==> src/rtl/sdram_rr_arbiter_if.sv <==
// Avalon-MM master bus between the round-robin arbiter and SDRAM s1.
// master: arbiter side (strobes, address, data out); slave: controller side.
interface sdram_rr_arbiter_if #(
  parameter int ADDR_W = 23,
  parameter int DATA_W = 32
);
  localparam int BE_W = DATA_W / 8;

  logic [ADDR_W-1:0] address;
  logic [BE_W-1:0]   byteenable_n;
  logic              chipselect;
  logic [DATA_W-1:0] writedata;
  logic              read_n;
  logic              write_n;
  logic [DATA_W-1:0] readdata;
  logic              readdatavalid;
  logic              waitrequest;

  modport master (
    output address, byteenable_n, chipselect,
    output writedata, read_n, write_n,
    input  readdata, readdatavalid, waitrequest
  );

  modport slave (
    input  address, byteenable_n, chipselect,
    input  writedata, read_n, write_n,
    output readdata, readdatavalid, waitrequest
  );
endinterface

==> src/rtl/sdram_rr_arbiter.sv <==
// N-channel round-robin front end to the Avalon-MM SDRAM controller.
// Clients: i_addr/i_read/i_write/i_wdata/i_be in; o_rdata/o_done/o_err/
// o_busy/o_grant out. SDRAM side on the avm master modport.
module sdram_rr_arbiter #(
  parameter int NUM_CH     = 2,
  parameter int ADDR_W     = 23,
  parameter int DATA_W     = 32,
  parameter int GAP_CYCLES = 4,
  parameter int RD_TIMEOUT = 64,
  localparam int BE_W = DATA_W / 8,
  localparam int GR_W = (NUM_CH > 1) ? $clog2(NUM_CH) : 1
) (
  input  logic                     i_clk,
  input  logic                     i_rst,
  input  logic [NUM_CH*ADDR_W-1:0] i_addr,
  input  logic [NUM_CH-1:0]        i_read,
  input  logic [NUM_CH-1:0]        i_write,
  input  logic [NUM_CH*DATA_W-1:0] i_wdata,
  input  logic [NUM_CH*BE_W-1:0]   i_be,
  output logic [DATA_W-1:0]        o_rdata,
  output logic [NUM_CH-1:0]        o_done,
  output logic                     o_err,
  output logic                     o_busy,
  output logic [GR_W-1:0]          o_grant,
  sdram_rr_arbiter_if.master       avm
);

  localparam int TM_W = $clog2(RD_TIMEOUT + 1);
  localparam int GP_W =
    (GAP_CYCLES > 0) ? $clog2(GAP_CYCLES + 1) : 1;
  localparam logic [TM_W-1:0] TM_LAST =
    TM_W'(RD_TIMEOUT - 1);
  localparam logic [GP_W-1:0] GP_LAST =
    GP_W'((GAP_CYCLES > 0) ? GAP_CYCLES - 1 : 0);

  typedef enum logic [1:0] {
    IDLE,
    CMD,
    RDWAIT,
    GAP
  } state_t;

  // Where a finished access goes: straight back to IDLE when no gap.
  localparam state_t FIN_ST = (GAP_CYCLES == 0) ? IDLE : GAP;

  state_t              r_state;
  logic [GR_W-1:0]     r_grant;
  logic [ADDR_W-1:0]   r_addr;
  logic [DATA_W-1:0]   r_wdata;
  logic [BE_W-1:0]     r_be_n;
  logic                r_op_wr;
  logic                r_rd_n;
  logic                r_wr_n;
  logic [DATA_W-1:0]   r_rdata;
  logic [NUM_CH-1:0]   r_done;
  logic                r_err;
  logic [TM_W-1:0]     r_tmr;
  logic [GP_W-1:0]     r_gap;

  logic [NUM_CH-1:0]   w_req;
  logic                w_hit;
  logic [GR_W-1:0]     w_sel;
  logic [NUM_CH-1:0]   w_onehot;

  // A channel whose done is high this cycle may still show its
  // request; masking it stops the same access being issued twice.
  assign w_req    = (i_read | i_write) & ~r_done;
  assign w_onehot = NUM_CH'(1) << r_grant;

  always_comb begin
    logic [GR_W-1:0] idx;
    w_hit = 1'b0;
    w_sel = r_grant;
    idx   = r_grant;
    for (int i = 1; i <= NUM_CH; i++) begin
      idx = GR_W'((int'(r_grant) + i) % NUM_CH);
      if (!w_hit && w_req[idx]) begin
        w_hit = 1'b1;
        w_sel = idx;
      end
    end
  end

  always_ff @(posedge i_clk or posedge i_rst) begin
    if (i_rst) begin
      r_state <= IDLE;
      r_grant <= GR_W'(NUM_CH - 1);
      r_addr  <= '0;
      r_wdata <= '0;
      r_be_n  <= '1;
      r_op_wr <= 1'b0;
      r_rd_n  <= 1'b1;
      r_wr_n  <= 1'b1;
      r_rdata <= '0;
      r_done  <= '0;
      r_err   <= 1'b0;
      r_tmr   <= '0;
      r_gap   <= '0;
    end else begin
      r_done <= '0;
      r_err  <= 1'b0;
      unique case (r_state)
        IDLE: begin
          if (w_hit) begin
            r_grant <= w_sel;
            r_addr  <= i_addr[int'(w_sel)*ADDR_W +: ADDR_W];
            r_wdata <= i_wdata[int'(w_sel)*DATA_W +: DATA_W];
            r_be_n  <= ~i_be[int'(w_sel)*BE_W +: BE_W];
            r_op_wr <= i_write[w_sel];
            r_wr_n  <= ~i_write[w_sel];
            r_rd_n  <= i_write[w_sel];
            r_state <= CMD;
          end
        end
        CMD: begin
          if (!avm.waitrequest) begin
            r_rd_n <= 1'b1;
            r_wr_n <= 1'b1;
            r_be_n <= '1;
            r_tmr  <= '0;
            r_gap  <= '0;
            if (r_op_wr) begin
              r_done  <= w_onehot;
              r_state <= FIN_ST;
            end else if (avm.readdatavalid) begin
              r_rdata <= avm.readdata;
              r_done  <= w_onehot;
              r_state <= FIN_ST;
            end else begin
              r_state <= RDWAIT;
            end
          end
        end
        RDWAIT: begin
          if (avm.readdatavalid) begin
            r_rdata <= avm.readdata;
            r_done  <= w_onehot;
            r_state <= FIN_ST;
          end else if (r_tmr == TM_LAST) begin
            r_rdata <= '0;
            r_err   <= 1'b1;
            r_done  <= w_onehot;
            r_state <= FIN_ST;
          end else begin
            r_tmr <= r_tmr + TM_W'(1);
          end
        end
        GAP: begin
          if (r_gap == GP_LAST) begin
            r_state <= IDLE;
          end else begin
            r_gap <= r_gap + GP_W'(1);
          end
        end
        default: r_state <= IDLE;
      endcase
    end
  end

  assign o_rdata  = r_rdata;
  assign o_done   = r_done;
  assign o_err    = r_err;
  assign o_busy   = (r_state != IDLE);
  assign o_grant  = r_grant;

  assign avm.address      = r_addr;
  assign avm.byteenable_n = r_be_n;
  assign avm.chipselect   = 1'b1;
  assign avm.writedata    = r_wdata;
  assign avm.read_n       = r_rd_n;
  assign avm.write_n      = r_wr_n;

endmodule

==> src/flat_wrapper.sv <==
// flat-port wrapper written by rule: the top's interface ports become plain ports
module sdram_rr_arbiter_flat 
#(
  parameter int NUM_CH     = 2,
  parameter int ADDR_W     = 23,
  parameter int DATA_W     = 32,
  parameter int GAP_CYCLES = 4,
  parameter int RD_TIMEOUT = 64,
  localparam int BE_W = DATA_W / 8,
  localparam int GR_W = (NUM_CH > 1) ? $clog2(NUM_CH) : 1
)
  (i_clk, i_rst, i_addr, i_read, i_write, i_wdata, i_be, o_rdata, o_done, o_err, o_busy, o_grant, avm_address, avm_byteenable_n, avm_chipselect, avm_writedata, avm_read_n, avm_write_n, avm_readdata, avm_readdatavalid, avm_waitrequest);
  sdram_rr_arbiter_if #(.ADDR_W(ADDR_W), .DATA_W(DATA_W)) avm_i ();
  input  logic i_clk;
  input  logic i_rst;
  input  logic [NUM_CH*ADDR_W-1:0] i_addr;
  input  logic [NUM_CH-1:0] i_read;
  input  logic [NUM_CH-1:0] i_write;
  input  logic [NUM_CH*DATA_W-1:0] i_wdata;
  input  logic [NUM_CH*BE_W-1:0] i_be;
  output logic [DATA_W-1:0] o_rdata;
  output logic [NUM_CH-1:0] o_done;
  output logic o_err;
  output logic o_busy;
  output logic [GR_W-1:0] o_grant;
  output wire logic [$bits(avm_i.address)-1:0] avm_address;
  output wire logic [$bits(avm_i.byteenable_n)-1:0] avm_byteenable_n;
  output wire logic [$bits(avm_i.chipselect)-1:0] avm_chipselect;
  output wire logic [$bits(avm_i.writedata)-1:0] avm_writedata;
  output wire logic [$bits(avm_i.read_n)-1:0] avm_read_n;
  output wire logic [$bits(avm_i.write_n)-1:0] avm_write_n;
  input wire logic [$bits(avm_i.readdata)-1:0] avm_readdata;
  input wire logic [$bits(avm_i.readdatavalid)-1:0] avm_readdatavalid;
  input wire logic [$bits(avm_i.waitrequest)-1:0] avm_waitrequest;
  assign avm_address = avm_i.address;
  assign avm_byteenable_n = avm_i.byteenable_n;
  assign avm_chipselect = avm_i.chipselect;
  assign avm_writedata = avm_i.writedata;
  assign avm_read_n = avm_i.read_n;
  assign avm_write_n = avm_i.write_n;
  assign avm_i.readdata = avm_readdata;
  assign avm_i.readdatavalid = avm_readdatavalid;
  assign avm_i.waitrequest = avm_waitrequest;
  sdram_rr_arbiter #(.NUM_CH(NUM_CH), .ADDR_W(ADDR_W), .DATA_W(DATA_W), .GAP_CYCLES(GAP_CYCLES), .RD_TIMEOUT(RD_TIMEOUT)) u_core (.i_clk(i_clk), .i_rst(i_rst), .i_addr(i_addr), .i_read(i_read), .i_write(i_write), .i_wdata(i_wdata), .i_be(i_be), .o_rdata(o_rdata), .o_done(o_done), .o_err(o_err), .o_busy(o_busy), .o_grant(o_grant), .avm(avm_i));
endmodule
==> config.mk <==
export PLATFORM = ihp-sg13g2
export DESIGN_NAME = sdram_rr_arbiter_flat
export DESIGN_NICKNAME = d
export VERILOG_FILES = /design/src/rtl/sdram_rr_arbiter_if.sv /design/src/rtl/sdram_rr_arbiter.sv /design/src/flat_wrapper.sv
export SDC_FILE = /design/constraint.sdc
export NUM_CORES = 1
export LEC_CHECK = 0
export ABC_AREA = 1
export BUFFER_PORTS_ARGS = -buffer_cell sg13g2_buf_2
export CAP_MARGIN = 10
export CORE_MARGIN = 18
export CORE_UTILIZATION = 49
export DETAILED_ROUTE_END_ITERATION = 16
export PLACE_DENSITY = 0.82
export REMOVE_ABC_BUFFERS = 1
export SLEW_MARGIN = 10
export SYNTH_ARGS = -nofsm -noshare
export SYNTH_HDL_FRONTEND = slang
export SYNTH_SLANG_ARGS = --single-unit
export TNS_END_PERCENT = 5
==> constraint.sdc <==
create_clock -name i_clk -period 2.8 [get_ports i_clk]
set_input_delay 0.42 -clock i_clk [delete_from_list [all_inputs] [get_ports i_clk]]
set_output_delay 0.42 -clock i_clk [all_outputs]
set_load 0.01 [all_outputs]
; ---- Word level (Yosys, flattened, before mapping)
; Index checks and enable logic that the tools add are counted.
[totals]
reg_bits = 110
elab_cells = 105
[op_classes]
bitwise_logic = 5
addsub = 4
multipliers = 1
mux = 48
n_eq_ne = 14
n_shift = 4
reduce_logical = 13
n_lt_le_gt_ge = 3
[ops]
columns = op, n
row1 = 2-to-1 mux 32 bit, 5
row2 = one-hot mux 32 bit (2 select lines), 1
row3 = variable part select 64 x 7 -> 32 bit, 1
row4 = variable part select 46 x 32 -> 23 bit, 1
row5 = 2-to-1 mux 2 bit, 11
row6 = 2-to-1 mux 7 bit, 3
row7 = 2-to-1 mux 1 bit, 17
row8 = one-hot mux 7 bit (2 select lines), 1
row9 = "inequality test 2 bit, second input constant", 6
row10 = 2-to-1 mux 4 bit, 2
row11 = one-hot mux 2 bit (4 select lines), 1
row12 = one-hot mux 4 bit (2 select lines), 1
row13 = AND reduction 4 bit, 2
row14 = nonzero test 2 bit, 4
row15 = variable part select 8 x 4 -> 4 bit, 1
row16 = "adder 7 x 1 -> 7 bit, second input constant", 1
row17 = "equality test 7 x 6 -> 1 bit, second input constant", 1
row18 = "less-than comparator 1 x 2 -> 1 bit, second input constant", 3
row19 = "multiplier 1 x 5 -> 6 bit, second input constant", 1
row20 = 2-to-1 mux 3 bit, 2
row21 = one-hot mux 3 bit (2 select lines), 1
row22 = AND reduction 3 bit, 2
row23 = AND reduction 5 bit, 1
row24 = "equality test 2 bit, second input constant", 2
row25 = 18 further kinds, 21

; ---- Depth between registers and ports, before layout
; Gate-level depths: netlist (run 1).
[depth]
word_depth = 13
mapped_depth = 12
mapped_depth_nobuf = 8

; ---- Worst setup path after synthesis (run 1)
; OpenSTA, ideal clock, no wires.
[synth_path]
path_kind = input-to-reg
startpoint = input port i_read[0]
endpoint = register u_core.r_addr[10] (netlist: u_core.avm.address[10])
setup_ns = 0.128
setup_slack_ns = 1.501
arrival_ns = 1.171
n_path_buf = 3
path_stages = 8
cell_sequence = o21ai_1 -> nand2_1 -> o21ai_1 -> buf_2 -> buf_2 -> buf_2 -> a21oi_1 -> a22oi_1
[synth_via]
elab_chain_len = 10
[synth_rtl]
columns = item, line
row1 = "start, declared", flat_wrapper.sv:17  ; input logic [NUM_CH-1:0] i_read;
row2 = OR 2 bit *, sdram_rr_arbiter.sv:67  ; assign w_req = (i_read | i_write) & ~r_done;
row3 = AND 2 bit *, sdram_rr_arbiter.sv:67
row4 = 2-to-1 mux 1 bit (not written as such) (2 in series), sdram_rr_arbiter.sv:77  ; if (!w_hit && w_req[idx]) begin
row5 = 2-to-1 mux 1 bit, sdram_rr_arbiter.sv:77
row6 = logical NOT 1 bit, sdram_rr_arbiter.sv:77
row7 = logical AND 1 bit, sdram_rr_arbiter.sv:77
row8 = 2-to-1 mux 1 bit, sdram_rr_arbiter.sv:77
row9 = multiplier 1 x 5 -> 6 bit, sdram_rr_arbiter.sv:106  ; r_addr <= i_addr[int'(w_sel)*ADDR_W +: ADDR_W];
row10 = variable part select 46 x 32 -> 23 bit, sdram_rr_arbiter.sv:106
row11 = "end signal, assigned", sdram_rr_arbiter.sv:106
row12 = "end, declared", sdram_rr_arbiter.sv:48  ; logic [ADDR_W-1:0] r_addr;
; Every way passes the cells marked *; elsewhere a longest branch is shown, timed or not. The select of a mux whose other input is x is not followed.
; A chain may end at the register's enable or synchronous reset.

; ---- Final worst setup path (run 1)
[layout_path]
startpoint = register u_core.r_tmr[0]
endpoint = register u_core.r_rdata[2] (netlist: u_core.o_rdata[2])
[layout_via]
elab_chain_len = 3
[layout_rtl]
columns = item, line
row1 = "start, declared", sdram_rr_arbiter.sv:57  ; logic [TM_W-1:0] r_tmr;
row2 = "start signal, assigned", sdram_rr_arbiter.sv:145  ; r_tmr <= r_tmr + TM_W'(1);
row3 = equality test 7 x 6 -> 1 bit, sdram_rr_arbiter.sv:139  ; end else if (r_tmr == TM_LAST) begin
row4 = inequality test 3 x 2 -> 1 bit (no source line), n/a
row5 = AND reduction 5 bit (no source line), n/a
row6 = "end signal, assigned", sdram_rr_arbiter.sv:126  ; r_rdata <= avm.readdata;
row7 = "end signal, assigned", sdram_rr_arbiter.sv:136  ; r_rdata <= avm.readdata;
row8 = "end, declared", sdram_rr_arbiter.sv:54  ; logic [DATA_W-1:0] r_rdata;
; No other way between the ends.

==> results of run 1 <==
flip-flops by register name, summed over array words and instances (netlist names):
signal,cells
u_core.avm.writedata,32
u_core.o_rdata,32
u_core.avm.address,23
u_core.r_tmr,7
u_core.avm.byteenable_n,4
u_core.r_gap,3
u_core.o_done,2
u_core.r_state,2
u_core.avm.read_n,1
u_core.avm.write_n,1
u_core.o_err,1
u_core.o_grant,1
u_core.r_op_wr,1
final timing paths:
kind / from / to / slack [ps] / cells past startpoint
worst max-delay path: u_core.r_tmr[0] / u_core.o_rdata[2] / 1110 / 9
worst min-delay path: u_core.r_gap[2] / u_core.r_gap[2] / 280 / 1
worst max register to register: u_core.r_tmr[0] / u_core.o_rdata[2] / 1110 / 9
worst min register to register: u_core.r_gap[2] / u_core.r_gap[2] / 280 / 1
max in group asynchronous: i_rst / u_core.avm.address[11] / 1580 / 5
min in group asynchronous: i_rst / u_core.avm.writedata[8] / 440 / 2
Yosys cell counts, drive strengths merged:
cell type / n / share of area, %
o21ai: 23 / 2.1
nand2: 146 / 12
inv: 87 / 4.8
a22oi: 55 / 6.0
nand3: 4 / 0.37
dfrbpq: 110 / 54
tiehi: 1 / 0.073
buf: 49 / 4.7
nor2: 18 / 1.3
nand4: 35 / 3.8
nand2b: 3 / 0.27
a21oi: 66 / 6.1
nor4: 1 / 0.11
a21o: 1 / 0.13
nor3: 7 / 0.71
nor2b: 35 / 3.2
metrics by stage:
| step | cells | utilization [%] | total power, mW |
|---|---|---|---|
| 6_report | 948 | 66.2 | 7.06 |
| 5_1_grt | 948 | 66.2 | 7.46 |
| 4_1_cts | 948 | 66.2 | 7.09 |
| 3_5_place_dp | 929 | 62.4 | 5.78 |
| 3_3_place_gp | 929 | 62.4 | 5.69 |
| 2_1_floorplan | 592 | - | 4.69 |
power by group:
part	switching, mW	internal (mW)
registers	0.254	3.12
clock network	0.439	0.856
logic	1.44	0.950
final cells by class:
class	instances	area share, %
Clock buffer	17	5.71
Inverter	87	3.62
Multi-Input combinational cell	394	27.2
Tie cell	1	0.0553
Sequential cell	110	41.1
Clock inverter	2	0.0830
Timing Repair Buffer	337	22.2
worst max-delay path: stages (launching register included):
cell      delay, ps
dfrbpq_1        220
nand2_2          90
nor3_2          110
nand4_1         250
nand2_2         150
nand3_1         230
buf_1           220
buf_1           200
nand2_2          50
nand2_1          50
per-layer routing:
layer	vias to the layer above	GRT usage (%)	routed length, um
Metal5	-	0	0
Metal1	2815	-	-
Metal3	144	15.0	10100
Metal4	0	0	869
Metal2	2574	28.4	14700
cells by family after synthesis:
logic type,share of synthesized area (%)
compound gates,14.4
buf+inv,9.49
flops,54.4
other cells,0.0732
simple gates,21.7
==> results.cfg, run 1 <==
[outcome]
outcome = complete, but fails checks
violations = max-fanout violations

[floorplan]
fp.dieArea_um2 = 31800
initial_core_util_pct = 50.0
fp-row-count = 37
chipWidth_um = 178
die_h_um = 178
core-area_um2 = 19800
n_tap_cell = 0
ios = 257

[timing]
setup_viol = 0
min_period_ps = 1690
hold_viol = 0
clock.fmax_mhz = 593
fanout_violations = 1
tightest_slew_ps = 506
setup_slack_ps = 1110
maxSlewHeadroom_pct = 79.8
holdWs_ps = 279
rsz0062_at_grt = no
maxSlewViolCount = 0
period_share_pct = 60.2
timing.setup.tns_ps = 0
skew_ps = 4.42

[placement]
routabilityCongestion = 0.577
dp_slack_ps = 986
hpwl_um = 21400
io_buffers = 255
place_area_um2 = 12400

[final_layout]
synthToLayoutAreaGrowth_pct = 32.4
drive_above_1_share_pct = 32.6
design_area_um2 = 13100
regArea_um2 = 5390
nFillCells = 1014
n_antenna_cell = 0
multi_input_area_um2 = 3570
fin_nets = 1106
mostFrequentLayoutCell = buf_2
final_cell_mix = 257 x buf_2, 114 x nand2_1, 110 x dfrbpq_1

[clocking]
hold_buffers = 0
clk_latency_ps = 290
cts_resized = 0
htree_levels = 4
cts_tree = built
post-cts-setup-buffer-count = 0
cts_root_buf = buf_8
clock-sinks = 110
cts_buffer_depth = 2
path_clk_slew_ps = 30
cts_buffers = 17

[routing]
detail_route.vias_per_cell = 5.84
drt_iter0_drc = 376
drc_errors = 0
antenna_left = 0
num_vias = 5533
first_pass_iters = 4
drt-total-wl_um = 25600
wl_per_cell_um = 27.0

[synth]
yosys_warnings = 1
synth_area_um2 = 9910
synthDistinctLibCells = 23
synth_area_per_cell_um2 = 15.5
ys_ff_latch = 110
syn_inst = 641
yosysSeqAreaShare_pct = 54.4

[worst_setup_path]
required_ps = 2970
cp-start-kind = flop
crit_type = flop to flop
crit_fanout = 8
cp_data_arrival_time_ps = 1860
endpoint_kind = flop

[power_and_ir_drop]
power.density_nw_per_um2 = 538
leakagePower_nw = 505
ir_worst_vdd_uv = 8030

[global_route]
grtUsageTotal_pct = 10.5
grt_pass1_vias = 5534
antenna_found_initial = 0
grt_max_degree = 17
grt_overflow = 0
grt_pass1_wl_um = 37900

[run]
max_cap_violations = 0

[min_path]
min_path_type = flop to flop
(Power assumes the default switching activity.)
==> run 2: changes to the inputs <==
--- a/config.mk
+++ b/config.mk
@@ -5,13 +5,13 @@
 export SDC_FILE = /design/constraint.sdc
 export NUM_CORES = 1
 export LEC_CHECK = 0
-export ABC_AREA = 1
+export ABC_AREA = 0
 export BUFFER_PORTS_ARGS = -buffer_cell sg13g2_buf_2
 export CAP_MARGIN = 10
 export CORE_MARGIN = 18
 export CORE_UTILIZATION = 49
 export DETAILED_ROUTE_END_ITERATION = 16
-export PLACE_DENSITY = 0.82
+export PLACE_DENSITY = 0.79
 export REMOVE_ABC_BUFFERS = 1
 export SLEW_MARGIN = 10
 export SYNTH_ARGS = -nofsm -noshare
==> constraint.sdc (replaced) <==
create_clock -name i_clk -period 1.35 [get_ports i_clk]
set_input_delay 0.2025 -clock i_clk [delete_from_list [all_inputs] [get_ports i_clk]]
set_output_delay 0.2025 -clock i_clk [all_outputs]
set_load 0.01 [all_outputs]
==> results.cfg, run 2 <==
[timing]
fanout_violations = 1
rsz0062_at_grt = no
hold_viol = 0
maxSlewHeadroom_pct = 88.2
tightest_slew_ps = 296
setup_viol = 0
clock.fmax_mhz = 786
period_share_pct = 94.3
maxSlewViolCount = 0
skew_ps = 7.25
min_period_ps = 1270

[power_and_ir_drop]
power.density_nw_per_um2 = 930
p_int_mw = 11.5
p_sw_mw = 5.29
ir_worst_vdd_uv = 15300
seq_power_share_pct = 43.1
p_comb_share_pct = 40.7
pwr-share-clk_pct = 16.3
leakagePower_nw = 819
switching_share_pct = 31.5
p_total_mw = 16.8

[global_route]
grt_max_degree = 17
grt_pass1_wl_um = 59300
grt_pass1_vias = 8880
grt_overflow = 0
grtUsageTotal_pct = 11.8
antenna_found_initial = 0

[routing]
detail_route.vias_per_cell = 6.67
routed-wl-metal4_um = 2520
antenna_left = 0
wl_metal2_um = 18400
wl_metal3_um = 18700
drt-total-wl_um = 39600
drt_iter0_drc = 799
first_pass_iters = 5
num_vias = 9036
drc_errors = 0
wl_per_cell_um = 29.3

[outcome]
violations = max-fanout violations
outcome = complete, but fails checks

[worst_setup_path]
r2r_setup_slack_ps = 100
required_ps = 1150
crit_slowest_cell = dfrbpq_1
cp-start-kind = flop
reg2regPathDepth = 6
cp_top_family = buffers and inverters
timing.rr.start = u_core.r_state[0]
cp_data_arrival_time_ps = 1070
endpoint_kind = primary output
slowest_delay_ps = 240
crit_fanout = 8
cp_num_buf_inv = 4
cp_common_cell = buf_2
path_cells = inv_1 > buf_2 > buf_2 > buf_2
crit_type = flop to primary output
r2r_end = u_core.avm.address[3]

[placement]
place_area_um2 = 17300
io_buffers = 255
hpwl_um = 32400
dpl.cell_count = 1336
routabilityCongestion = 0.612

[synth]
synthFlopType = dfrbpq_1
synth_top_area_share_pct = 37.0
synth_area_per_cell_um2 = 14.7
yosys-top-cells-count = 211 x nand4_1, 167 x o21ai_1, 110 x dfrbpq_1, 93 x and2_1, 69 x nand3_1
synthTopCellsByArea = dfrbpq_1 37%, nand4_1 16%, o21ai_1 10%
yosys_warnings = 1
yosys.area.top_type = dfrbpq_1
ys_ff_latch = 110
yosysMostFrequentCell = nand4_1
yosysSeqAreaShare_pct = 37.0
synth_area_um2 = 14600
syn_inst = 991
synthDistinctLibCells = 31

[run]
max_cap_violations = 0

[min_path]
hold_start = avm_readdata[9]
whs_path_depth = 4
hold_end = u_core.o_rdata[9]
min_path_type = input pin to flop

[floorplan]
fp-row-count = 45
fp.dieArea_um2 = 43400
core-area_um2 = 29200
ios = 257
die_h_um = 208
n_tap_cell = 0
initial_core_util_pct = 49.8
chipWidth_um = 208

[clocking]
cts_buffers = 17
cts_root_buf = buf_8
htree_levels = 4
clk_latency_ps = 300
clock-sinks = 110
cts_buffer_depth = 2
path_clk_slew_ps = 30
post-cts-setup-buffer-count = 0
cts_tree = built

[final_layout]
nFillCells = 1523
final_cell_mix = 294 x buf_2, 211 x nand4_1, 167 x o21ai_1
fin_cells = 1355
design_area_um2 = 18100
mostFrequentLayoutCell = buf_2
fin_nets = 1513
synthToLayoutAreaGrowth_pct = 24.2
n_antenna_cell = 0
drive_above_1_share_pct = 24.6
==> run 2: cell count changes after synthesis, sizes merged, moves of 50 or more <==
cell / previous run / this run
nand4: 35 / 211
a21oi: 66 / 16
o21ai: 23 / 167
and2: 0 / 93
a22oi: 55 / 5
nand3: 4 / 69
mux2: 0 / 62
buf: 49 / 128
nand2: 146 / 15
inv: 87 / 17
==> run 2: how the worst max path moves through the flow <==
stage | startpoint | end | cells after the start
finish | u_core.o_grant | o_grant | 4
detailed placement | i_write[1] | u_core.avm.writedata[1] | 7
global route | u_core.o_grant | o_grant | 4
CTS | u_core.o_grant | o_grant | 4
floorplan | u_core.o_done[1] | u_core.avm.address[0] | 4
global placement | i_write[1] | u_core.avm.address[10] | 7
==> run 2: through the flow <==
stage	hold slack [ps]	setup slack, ps	utilization [%]	setup TNS [ps]
2_1_floorplan	277	-2490	-	-277770
3_3_place_gp	296	76.4	59.2	0
3_5_place_dp	295	54.4	59.2	0
4_1_cts	134	13.0	61.8	0
5_1_grt	141	6.31	61.9	0
6_report	159	77.6	61.9	0
==> run 2: logic make-up after synthesis <==
family | count (synthesis) | synth area share (%)
and+or+nand+nor | 482 | 32.6
other | 1 | 0.0498
muxes | 62 | 7.72
buffers and inverters | 145 | 10.5
DFF | 110 | 37.0
AOI/OAI and AO/OA | 191 | 12.0
==> run 2: metal layers <==
layer / GRT usage, % / share of wire, % / vias to the layer above
Metal2: 27.7 / 46 / 4130
Metal5: 0 / 0.033 / -
Metal3: 19.7 / 47 / 442
Metal1: - / - / 4460
Metal4: 0.676 / 6.4 / 4
==> run 2: area by class of cell <==
type	count	area, um2	area share (%)
Sequential cell	110	5390	29.8
Clock buffer	17	749	4.14
Tie cell	1	7.26	0.0401
Multi-Input combinational cell	735	7630	42.2
Clock inverter	2	10.9	0.0602
Timing Repair Buffer	473	4200	23.2
Inverter	17	98.0	0.542
==> run 2: repair_timing <==
item,CTS,global route
gates resized for setup,1,6
cloned,0,0
setup endpoints to repair,1,12
hold buffers,0,0
==> run 2: power groups by stage <==
stage / Sequential (mW) / Clock, mW / Combinational [mW]
4_1_cts: 7.24 / 2.77 / 6.76
3_5_place_dp: 7.26 / 0 / 6.76
3_3_place_gp: 7.25 / 0 / 6.59
6_report: 7.24 / 2.73 / 6.84
5_1_grt: 7.37 / 2.88 / 7.42
2_1_floorplan: 7.67 / 0 / 3.37
==> run 2: worst reg2reg max path, stage by stage, from the launching register on <==
cell and delay (ps):
dfrbpq_1 190, inv_1 120, nand2_1 160, nor2_1 150, buf_2 160, buf_2 170
mux2_1 190
==> run 3: changes to the inputs <==
--- a/config.mk
+++ b/config.mk
@@ -11,6 +11,7 @@
 export CORE_MARGIN = 18
 export CORE_UTILIZATION = 49
 export DETAILED_ROUTE_END_ITERATION = 16
+export MAX_ROUTING_LAYER = Metal4
 export PLACE_DENSITY = 0.79
 export REMOVE_ABC_BUFFERS = 1
 export SLEW_MARGIN = 10
==> results.cfg, run 3 (same netlist as run 2, synthesis figures left out) <==
[timing]
tightest_slew_ps = 299
holdWs_ps = 160
skew_ps = 5.82
fanout_violations = 1
maxSlewHeadroom_pct = 88.1
timing.setup.tns_ps = 0
min_period_ps = 1280
setup_viol = 0
hold_viol = 0
maxSlewViolCount = 0
period_share_pct = 95.1
rsz0062_at_grt = no
clock.fmax_mhz = 779

[worst_setup_path]
cp_top_family = buffers and inverters
slowest_delay_ps = 240
crit_fanout = 8
crit_type = flop to primary output
cp-start-kind = flop
crit_slowest_cell = dfrbpq_1
path_cells = inv_1 > buf_2 > buf_2 > buf_2
cp_num_buf_inv = 4
endpoint_kind = primary output
cp_common_cell = buf_2
required_ps = 1150
cp_data_arrival_time_ps = 1080

[final_layout]
fin_cells = 1355
n_antenna_cell = 0
synthToLayoutAreaGrowth_pct = 24.2
mostFrequentLayoutCell = buf_2
fin_nets = 1513
drive_above_1_share_pct = 24.6
final_cell_mix = 294 x buf_2, 211 x nand4_1, 167 x o21ai_1
design_area_um2 = 18100

[placement]
hpwl_um = 32400
dpl.cell_count = 1336
routabilityCongestion = 0.776
io_buffers = 255
place_area_um2 = 17300

[routing]
drt-total-wl_um = 39600
drc_errors = 0
first_pass_iters = 5
detail_route.vias_per_cell = 6.65
wl_per_cell_um = 29.2
drt_iter0_drc = 833
num_vias = 9007
antenna_left = 0

[run]
max_cap_violations = 0

[clocking]
cts_buffer_depth = 2
cts_tree = built
post-cts-setup-buffer-count = 0
htree_levels = 4
cts_buffers = 17
clock-sinks = 110
path_clk_slew_ps = 30
hold_buffers = 0
cts_root_buf = buf_8
clk_latency_ps = 300

[power_and_ir_drop]
leakagePower_nw = 819
power.density_nw_per_um2 = 929
p_total_mw = 16.8
ir_worst_vdd_uv = 15300

[outcome]
outcome = complete, but fails checks
violations = max-fanout violations

[global_route]
antenna_found_initial = 0
grt_pass1_vias = 8941
grtUsageTotal_pct = 16.4
grt_pass1_wl_um = 59400
grt_overflow = 0
grt_max_degree = 17

[floorplan]
fp-row-count = 45
core-area_um2 = 29200
initial_core_util_pct = 49.8
die_h_um = 208
n_tap_cell = 0
ios = 257
fp.dieArea_um2 = 43400
chipWidth_um = 208

[min_path]
min_path_type = input pin to flop
-- run 3: cell counts in the layout (fill, tap and decap cells not counted) --
No cell type changed its count.
-- run 3: routing by layer --
layer / wire (um) / global-route usage, %
Metal5: 0 / -
Metal4: 2440 / 0.676
Metal3: 18700 / 19.7
Metal2: 18400 / 27.9
-- run 3: path summary, 6_finish.rpt --
| check | from | slack, ps | end | cells past startpoint |
|---|---|---|---|---|
| worst min register to register | u_core.avm.address[8] | 320 | u_core.avm.address[8] | 1 |
| worst max register to register | u_core.r_state[0] | 100 | u_core.avm.address[3] | 6 |
| min in group asynchronous | i_rst | 330 | u_core.o_done[1] | 2 |
| worst max-delay path | u_core.o_grant | 70 | o_grant | 4 |
| max in group asynchronous | i_rst | 640 | u_core.avm.write_n | 4 |
| worst min-delay path | avm_readdata[9] | 160 | u_core.o_rdata[9] | 4 |
-- run 3: final cells by class --
type,count,area [um2]
Fill cell,1523,11100
Multi-Input combinational cell,735,7630
Sequential cell,110,5390
Timing Repair Buffer,473,4200
Clock buffer,17,749
Inverter,17,98.0
Clock inverter,2,10.9
Tie cell,1,7.26
-- run 3: report_power, final --
| group | total (mW) | switching, mW | internal (mW) |
|---|---|---|---|
| Clock | 2.72 | 0.943 | 1.78 |
| Combinational | 6.83 | 3.64 | 3.19 |
| Sequential | 7.24 | 0.684 | 6.56 |
| Total | 16.8 | 5.27 | 11.5 |
-- run 3: repair_timing --
item                       in CTS  in global routing
hold endpoints to repair        0                  0
gates resized for setup         1                  6
setup endpoints to repair       1                 12
-- run 3: worst reg2reg max path: cells and delay by family, from the launching register on --
family	cells	stage delay, ps
buffers and inverters	3	450
and+or+nand+nor	2	310
DFF	1	190
muxes	1	190
-- run 3: through the flow --
stage	setup slack, ps	util (%)
after floorplan	-2490	-
after global placement	76.4	59.2
after detailed placement	54.4	59.2
after CTS	13.0	61.8
after global routing	6.31	61.9
final	66.7	61.9
